$ cat src/rtl/mem_arb_pkg.sv
// ---------------------------------------------------------------------------
// mem_arb_pkg
//   Shared definitions for the byte-wide memory port arbiter:
//   - state encoding of the access sequencer (IDLE/LO/HI/WAIT/DONE)
//   - requester identifiers (instruction fetch / load-store)
//   - byte-load extension helper
// ---------------------------------------------------------------------------
package mem_arb_pkg;

    localparam logic [2:0] ST_IDLE_ENC = 3'd0;
    localparam logic [2:0] ST_LO_ENC   = 3'd1;
    localparam logic [2:0] ST_HI_ENC   = 3'd2;
    localparam logic [2:0] ST_WAIT_ENC = 3'd3;
    localparam logic [2:0] ST_DONE_ENC = 3'd4;

    typedef enum logic [2:0] {
        ST_IDLE = ST_IDLE_ENC,
        ST_LO   = ST_LO_ENC,
        ST_HI   = ST_HI_ENC,
        ST_WAIT = ST_WAIT_ENC,
        ST_DONE = ST_DONE_ENC
    } arb_state_t;

    localparam logic REQ_IF = 1'b0;
    localparam logic REQ_LS = 1'b1;

    // Widen a loaded byte to 16 bits; sign bit only replicated when sgn is set.
    function automatic logic [15:0] extend_byte(input logic [7:0] b, input logic sgn);
        return {{8{b[7] & sgn}}, b};
    endfunction

endpackage

$ cat src/rtl/mem_arb_pick.sv
// ---------------------------------------------------------------------------
// mem_arb_pick
//   Combinational winner select between instruction fetch and load/store.
//   Build option MEM_ARB_ROUND_ROBIN_EN:
//     undefined : fixed priority, LS beats IF on a tie
//     defined   : on a tie the requester not granted last time wins
//   A lone requester always wins.
// Ports
//   last_grant  in  1  id of the previous winner (round-robin build only)
//   if_req      in  1  fetch request
//   ls_req      in  1  load/store request
//   grant_valid out 1  at least one requester is asking
//   grant_id    out 1  winning requester (REQ_IF / REQ_LS)
// ---------------------------------------------------------------------------
module mem_arb_pick
    import mem_arb_pkg::*;
(
`ifdef MEM_ARB_ROUND_ROBIN_EN
    input  logic last_grant,
`endif
    input  logic if_req,
    input  logic ls_req,
    output logic grant_valid,
    output logic grant_id
);

    // Winner selection; tie policy depends on the build option.
    always_comb begin
        grant_valid = if_req | ls_req;
        grant_id    = REQ_IF;
        if (if_req && ls_req) begin
`ifdef MEM_ARB_ROUND_ROBIN_EN
            if (last_grant == REQ_IF) begin
                grant_id = REQ_LS;
            end else begin
                grant_id = REQ_IF;
            end
`else
            grant_id = REQ_LS;
`endif
        end else if (ls_req) begin
            grant_id = REQ_LS;
        end else begin
            grant_id = REQ_IF;
        end
    end

endmodule

$ cat src/rtl/mem_port_arbiter.sv
// ---------------------------------------------------------------------------
// mem_port_arbiter
//   Shares one byte-wide single-port memory between instruction fetch (IF)
//   and load/store (LS). Each 16-bit access is split into two byte cycles,
//   little-endian (low byte at addr, high byte at addr+1, wrapping).
//   Sequences: word read LO,HI,WAIT,DONE; byte read LO,WAIT,DONE;
//              word write LO,HI,DONE; byte write LO,DONE.
//   Build option MEM_ARB_ROUND_ROBIN_EN selects round-robin tie breaking
//   (last_grant register) instead of fixed LS-over-IF priority.
// Ports
//   clk, reset                 clock / synchronous active-high reset
//   if_req, if_addr            fetch request and byte address
//   if_rdata, if_done          fetched word, one-cycle completion pulse
//   ls_req, ls_we, ls_byte,    load/store request, store, byte access,
//   ls_signed, ls_addr,        byte-load sign extend, address,
//   ls_wdata                   store data
//   ls_rdata, ls_done          load result, one-cycle completion pulse
//   mem_en, mem_we, mem_addr,  memory strobe, write enable, byte address,
//   mem_wdata, mem_rdata       write byte, read byte (1-cycle latency)
//   busy                       high whenever not IDLE
// ---------------------------------------------------------------------------
module mem_port_arbiter
    import mem_arb_pkg::*;
#(
    parameter int ADDR_W = 16
) (
    input  logic              clk,
    input  logic              reset,
    input  logic              if_req,
    input  logic [ADDR_W-1:0] if_addr,
    output logic [15:0]       if_rdata,
    output logic              if_done,
    input  logic              ls_req,
    input  logic              ls_we,
    input  logic              ls_byte,
    input  logic              ls_signed,
    input  logic [ADDR_W-1:0] ls_addr,
    input  logic [15:0]       ls_wdata,
    output logic [15:0]       ls_rdata,
    output logic              ls_done,
    output logic              mem_en,
    output logic              mem_we,
    output logic [ADDR_W-1:0] mem_addr,
    output logic [7:0]        mem_wdata,
    input  logic [7:0]        mem_rdata,
    output logic              busy
);

    localparam logic [ADDR_W-1:0] ADDR_ONE = {{(ADDR_W-1){1'b0}}, 1'b1};

    arb_state_t        state_r;
    arb_state_t        state_next_s;

    // Latched transaction attributes and their next values.
    logic [ADDR_W-1:0] addr_r,   addr_next_s;
    logic              we_r,     we_next_s;
    logic              byte_r,   byte_next_s;
    logic              signed_r, signed_next_s;
    logic [15:0]       wdata_r,  wdata_next_s;
    logic              owner_r,  owner_next_s;

    logic              grant_valid_s;
    logic              grant_id_s;

    logic [7:0]        lo_byte_r;

    logic              access_next_s;
    logic [ADDR_W-1:0] mem_addr_next_s;
    logic [7:0]        mem_wdata_next_s;

    logic              mem_en_r;
    logic              mem_we_r;
    logic [ADDR_W-1:0] mem_addr_r;
    logic [7:0]        mem_wdata_r;
    logic              busy_r;
    logic              if_done_r;
    logic              ls_done_r;
    logic [15:0]       if_rdata_r;
    logic [15:0]       ls_rdata_r;

`ifdef MEM_ARB_ROUND_ROBIN_EN
    logic              last_grant_r;
`endif

    mem_arb_pick u_pick (
`ifdef MEM_ARB_ROUND_ROBIN_EN
        .last_grant  (last_grant_r),
`endif
        .if_req      (if_req),
        .ls_req      (ls_req),
        .grant_valid (grant_valid_s),
        .grant_id    (grant_id_s)
    );

    // Next-state logic and capture of the winner's request in IDLE.
    always_comb begin
        state_next_s  = state_r;
        addr_next_s   = addr_r;
        we_next_s     = we_r;
        byte_next_s   = byte_r;
        signed_next_s = signed_r;
        wdata_next_s  = wdata_r;
        owner_next_s  = owner_r;
        case (state_r)
            ST_IDLE: begin
                if (grant_valid_s) begin
                    state_next_s = ST_LO;
                    owner_next_s = grant_id_s;
                    if (grant_id_s == REQ_LS) begin
                        addr_next_s   = ls_addr;
                        we_next_s     = ls_we;
                        byte_next_s   = ls_byte;
                        signed_next_s = ls_signed;
                        wdata_next_s  = ls_wdata;
                    end else begin
                        // Fetch is always a word read.
                        addr_next_s   = if_addr;
                        we_next_s     = 1'b0;
                        byte_next_s   = 1'b0;
                        signed_next_s = 1'b0;
                        wdata_next_s  = 16'h0000;
                    end
                end else begin
                    state_next_s = ST_IDLE;
                end
            end
            ST_LO: begin
                if (!byte_r) begin
                    state_next_s = ST_HI;
                end else if (!we_r) begin
                    state_next_s = ST_WAIT;
                end else begin
                    state_next_s = ST_DONE;
                end
            end
            ST_HI: begin
                if (we_r) begin
                    state_next_s = ST_DONE;
                end else begin
                    state_next_s = ST_WAIT;
                end
            end
            ST_WAIT: state_next_s = ST_DONE;
            ST_DONE: state_next_s = ST_IDLE;
            default: state_next_s = ST_IDLE;
        endcase
    end

    // Memory-side values for the coming cycle, decoded from the next state.
    always_comb begin
        access_next_s    = 1'b0;
        mem_addr_next_s  = {ADDR_W{1'b0}};
        mem_wdata_next_s = 8'h00;
        case (state_next_s)
            ST_LO: begin
                access_next_s    = 1'b1;
                mem_addr_next_s  = addr_next_s;
                mem_wdata_next_s = wdata_next_s[7:0];
            end
            ST_HI: begin
                // Address wraps naturally at the top of the space.
                access_next_s    = 1'b1;
                mem_addr_next_s  = addr_next_s + ADDR_ONE;
                mem_wdata_next_s = wdata_next_s[15:8];
            end
            default: begin
                access_next_s    = 1'b0;
                mem_addr_next_s  = {ADDR_W{1'b0}};
                mem_wdata_next_s = 8'h00;
            end
        endcase
    end

    // State register and latched transaction attributes.
    always_ff @(posedge clk) begin
        if (reset) begin
            state_r  <= ST_IDLE;
            addr_r   <= {ADDR_W{1'b0}};
            we_r     <= 1'b0;
            byte_r   <= 1'b0;
            signed_r <= 1'b0;
            wdata_r  <= 16'h0000;
            owner_r  <= REQ_IF;
        end else begin
            state_r  <= state_next_s;
            addr_r   <= addr_next_s;
            we_r     <= we_next_s;
            byte_r   <= byte_next_s;
            signed_r <= signed_next_s;
            wdata_r  <= wdata_next_s;
            owner_r  <= owner_next_s;
        end
    end

`ifdef MEM_ARB_ROUND_ROBIN_EN
    // Remember the most recent winner for round-robin tie breaking.
    always_ff @(posedge clk) begin
        if (reset) begin
            last_grant_r <= REQ_IF;
        end else if ((state_r == ST_IDLE) && grant_valid_s) begin
            last_grant_r <= grant_id_s;
        end else begin
            last_grant_r <= last_grant_r;
        end
    end
`endif

    // Registered control outputs, produced one cycle ahead from next state.
    always_ff @(posedge clk) begin
        if (reset) begin
            mem_en_r    <= 1'b0;
            mem_we_r    <= 1'b0;
            mem_addr_r  <= {ADDR_W{1'b0}};
            mem_wdata_r <= 8'h00;
            busy_r      <= 1'b0;
            if_done_r   <= 1'b0;
            ls_done_r   <= 1'b0;
        end else begin
            mem_en_r    <= access_next_s;
            mem_we_r    <= access_next_s & we_next_s;
            mem_addr_r  <= mem_addr_next_s;
            mem_wdata_r <= mem_wdata_next_s;
            busy_r      <= (state_next_s != ST_IDLE);
            if_done_r   <= (state_next_s == ST_DONE) && (owner_next_s == REQ_IF);
            ls_done_r   <= (state_next_s == ST_DONE) && (owner_next_s == REQ_LS);
        end
    end

    // Read assembly: low byte arrives during HI, final byte during WAIT.
    always_ff @(posedge clk) begin
        if (reset) begin
            lo_byte_r  <= 8'h00;
            if_rdata_r <= 16'h0000;
            ls_rdata_r <= 16'h0000;
        end else begin
            if ((state_r == ST_HI) && !we_r) begin
                lo_byte_r <= mem_rdata;
            end else begin
                lo_byte_r <= lo_byte_r;
            end
            if ((state_r == ST_WAIT) && (owner_r == REQ_IF)) begin
                if_rdata_r <= {mem_rdata, lo_byte_r};
            end else begin
                if_rdata_r <= if_rdata_r;
            end
            if ((state_r == ST_WAIT) && (owner_r == REQ_LS)) begin
                ls_rdata_r <= byte_r ? extend_byte(mem_rdata, signed_r)
                                     : {mem_rdata, lo_byte_r};
            end else begin
                ls_rdata_r <= ls_rdata_r;
            end
        end
    end

    // Strobe is also blocked during reset so an aborted access never writes.
    assign mem_en    = mem_en_r & ~reset;
    assign mem_we    = mem_we_r;
    assign mem_addr  = mem_addr_r;
    assign mem_wdata = mem_wdata_r;
    assign busy      = busy_r;
    assign if_done   = if_done_r;
    assign ls_done   = ls_done_r;
    assign if_rdata  = if_rdata_r;
    assign ls_rdata  = ls_rdata_r;

endmodule
$ cat config.mk
export PLATFORM = asap7
export DESIGN_NAME = mem_port_arbiter
export DESIGN_NICKNAME = d
export VERILOG_FILES = /design/src/rtl/mem_arb_pkg.sv /design/src/rtl/mem_arb_pick.sv /design/src/rtl/mem_port_arbiter.sv
export SDC_FILE = /design/constraint.sdc
export NUM_CORES = 1
export LEC_CHECK = 0
export BUFFER_PORTS_ARGS = -buffer_cell BUFx4_ASAP7_75t_R
export CAP_MARGIN = 15
export CORE_MARGIN = 0.75
export CORE_UTILIZATION = 34
export CORNER = TC
export DETAILED_ROUTE_END_ITERATION = 8
export PLACE_DENSITY_LB_ADDON = 0.15
export SYNTH_ARGS = -nofsm -noshare
export SYNTH_HDL_FRONTEND = slang
export SYNTH_SLANG_ARGS = --single-unit
$ cat constraint.sdc
# times in ps, capacitances in fF
create_clock -name clk -period 1021 [get_ports clk]
set_input_delay 153.15 -clock clk [delete_from_list [all_inputs] [get_ports clk]]
set_output_delay 153.15 -clock clk [all_outputs]
set_load 2 [all_outputs]
==> impl_results.md <==
* WHS Path Cells at 2
* Endpoint of the worst hold-timing path: mem_wdata[3]$_SDFF_PP0_
* Fraction of layout instances using a drive strength above 1 at 0.3930
* Most instantiated cells after synthesis: DFFHQNx1, INVx1, NAND2x1, OA211x2, AND2x2
* Total number of yosys warnings at 1
* Final hold violation count at 0
* Required time at the endpoint of the critical path at 1075 ps
* Startpoint class of the critical path: flop
* Normalized max-slew margin at 0.2204
* Average cell area after synthesis at 0.1257 um^2
* Setup Crit Path Kind: flop to flop
* Internal power contribution at 0.2804 mW
* Hold Path Class: flop to flop
* Clock Tree Buf Depth at 2
* Summed area of non-filler cells in the final layout at 84.71 um^2
* CTS hold repair buffers at 0
* Cells on worst reg2reg path at 7
* Peak supply drop at 1.069 mV
* Core Box Area at 200.9 um^2
* Die height at 15.86 um
* Number of global-route vias before repair at 4,900
* Clock transition at path regs at 30 ps
* Fmax at 2.017 GHz
* Clock power frac at 0.155
* CTS tree: done
* Sw power at 0.1563 mW
* Library cells used by synthesis at 33
* Number of violations of the max-capacitance limit at 0
* Leading cell type by number of instances after synthesis: DFFHQNx1
* Total power divided by cell area at 5156 mW/mm^2
* DRT Wirelength at 1504 um
* Number of buffers inserted during clock tree synthesis at 9
* Sequential share of power at 0.419
* R2r setup slk at 525 ps
* Clock insertion delay at the later pin of the skew report at 67 ps
* Post-synthesis to final-layout area growth at 20.77%
* Number of ports placed on the die boundary at 124
* CP Capture Type: flop
* Number of antenna repair diodes at 0
* Setup clock skew after layout at 4.530 ps
* First-pass GRT wire length at 2351 um
* Post-Synthesis Cell Area at 70.14 um^2
* Full die area at 251.6 um^2
* Data arrival, critical path at 549 ps
* Number of storage elements in the synthesis netlist at 100
* DP HPWL at 1108 um
* Share of total power consumed by net switching at 0.3578
* Post-CTS resize count at 0
* Setup bufs post-CTS at 0
* Number of core rows at 52
* DRC errors left at 0
* Pins over their slew limit at 0
* Proportion of register bits with asynchronous set or reset after synthesis at 0
* Origin of the worst min-delay path: wdata_r[11]$_SDFF_PP0_
* Overall via count from detail_route at 4,942
* Leading post-synthesis cells by cell area: DFFHQNx1, NAND2x1, OA211x2
* Remaining number of nets flagged by the antenna check after routing at 0
* Worst r2r dst: mem_addr[10]$_SDFF_PP0_
* Final worst path period share at 0.4855
* Leakage power at 78.92 nW
* Initial cell density of the core at 0.3491
* Total routing resource utilization after global routing at 0.07445
* Cell type with the highest aggregate area in the netlist: DFFHQNx1
* Most frequently used flop master after synthesis: DFFHQNx1
* Startpoint of the worst register-to-register path: state_r[2]$_SDFF_PP0_
* Global route total overflow at 0
* Average routed wire per standard cell at 1.971 um
* Clock tree root buffer cell: BUFx4
* Width of the die at 15.86 um
* Comb pwr share at 0.425
* Input/output buffers at 123
* Number of levels in the clock H-tree at 3
* Unrepaired setup endpoints after global routing: no
* Via-to-Cell Ratio at 6.477
* Final number of setup-violating endpoints at 0
* Tightest Pin Transition at 249.5 ps
* Count of routing violations after the opening detailed-route iteration at 142
* Final weighted congestion in routability-driven placement at 0.5479
* Maximum number of pins on one net before global-route repair at 51
* Clock sink total at 100
* Crit path time final at 495.7 ps
* Run status: completed
* Crit-path max FO at 34
* Number of nets in the layout at 717
* Initial DRT Pass Iterations at 4
* Portion of the post-synthesis area used by sequential elements at 0.4157
* Net count after synthesis at 621
* Post-synthesis instance total at 558
* Share of Yosys cell area claimed by the top area cell type at 0.4157
* Post-route setup TNS at 0 ps
* Total placed instance area at 82.73 um^2
-- worst max-delay path by stage --
stage          cells after the start  slack [ps]                   from                 endpoint
3_3_place_gp                       8         487                 ls_req  mem_addr[10]$_SDFF_PP0_
6_report                           7         525  state_r[2]$_SDFF_PP0_  mem_addr[10]$_SDFF_PP0_
3_5_place_dp                       8         484                 ls_req  mem_addr[10]$_SDFF_PP0_
2_1_floorplan                      4         580                  reset                   mem_en
4_1_cts                            7         523  state_r[2]$_SDFF_PP0_  mem_addr[10]$_SDFF_PP0_
5_1_grt                            7         508  state_r[2]$_SDFF_PP0_  mem_addr[10]$_SDFF_PP0_
-- kinds of logic (layout without fill, tap and decap cells) --
logic type,after synthesis,in the layout,synth area share
and+or+nand+nor,179,179,0.2276
buffers and inverters,122,223,0.09603
AOI/OAI and AO/OA,150,150,0.2446
xor gates and xnor gates,7,7,0.01600
DFF,100,100,0.4157
-- metrics by stage --
stage               hold WS [ps]  total power, mW  utilization  cells  setup WS [ps]
CTS                        63.53           0.4396       0.4216    763          523.0
detailed placement         67.83           0.3755       0.4118    747          483.7
floorplan                  64.76           0.3405            -    558          580.4
global route               63.17           0.4537       0.4216    763          508.4
finish                     62.78           0.4368       0.4216    763          525.3
global placement           67.95           0.3745       0.4118    747          486.8
-- flip-flops by register name, indices dropped and copies added (netlist names), 3 cells and up --
register and cells:
addr_r 16, if_rdata 16, ls_rdata 16, mem_addr 16, lo_byte_r 8, mem_wdata 8
wdata_r 8, state_r 3
-- worst max-delay path, stage by stage, from the launching register on --
cell	delay, ps
DFFHQNx1	95
AND3x1	100
NAND2x2	76
OA21x2	49
OR3x2	58
OR3x1	39
XOR2x2	34
AO32x1	23
-- cell type report --
| class | count | area, um^2 |
|---|---|---|
| multi-input combinational | 336 | 34.25 |
| fill | 1039 | 116.2 |
| timing repair buffer | 124 | 12.64 |
| tap | 104 | 3.033 |
| inverter | 83 | 3.645 |
| sequential | 100 | 29.16 |
| clock inverter | 4 | 0.5395 |
| clock buffer | 12 | 1.443 |
-- cell usage in the layout, fill, tap and decap left out --
cell,count
AOI211x1,1
OA21x2,15
BUFx4f,1
AOI21x1,31
XOR2x2,2
AO32x1,9
BUFx10,2
AOI22x1,1
AND2x2,35
INVx3,3
XNOR2x2,5
OA31x2,4
OR3x2,1
AO32x2,1
OA211x2,36
NOR2x1,29
OR3x1,13
AO21x1,33
AND3x1,9
AND5x1,1
BUFx3,1
CKINVDCx5p33,1
OR4x1,8
AO221x2,1
OR2x2,17
AND4x1,1
AO221x1,8
BUFx4,132
DFFHQNx1,100
NAND3x1,1
OAI22x1,2
INVx1,82
INVx2,1
NAND2x2,1
NAND2x1,63
OAI21x1,8
-- layer usage --
metal  global-route usage  vias up  wire (um)
M1                      -     2024          -
M2                 0.1657     2580        605
M3                 0.1456      244        705
M4                0.02234       94        105
M5                0.03073        0         89
M6                      0        0          0
M7                      0        -          0
-- power by group through the flow --
stage | combinational [mW] | sequential [mW] | clock, mW
floorplan | 0.159 | 0.181 | 0
global placement | 0.185 | 0.189 | 0
detailed placement | 0.187 | 0.189 | 0
finish | 0.186 | 0.183 | 0.0679
CTS | 0.187 | 0.183 | 0.0690
global route | 0.196 | 0.185 | 0.0729
Power figures use the tool's default switching activity.
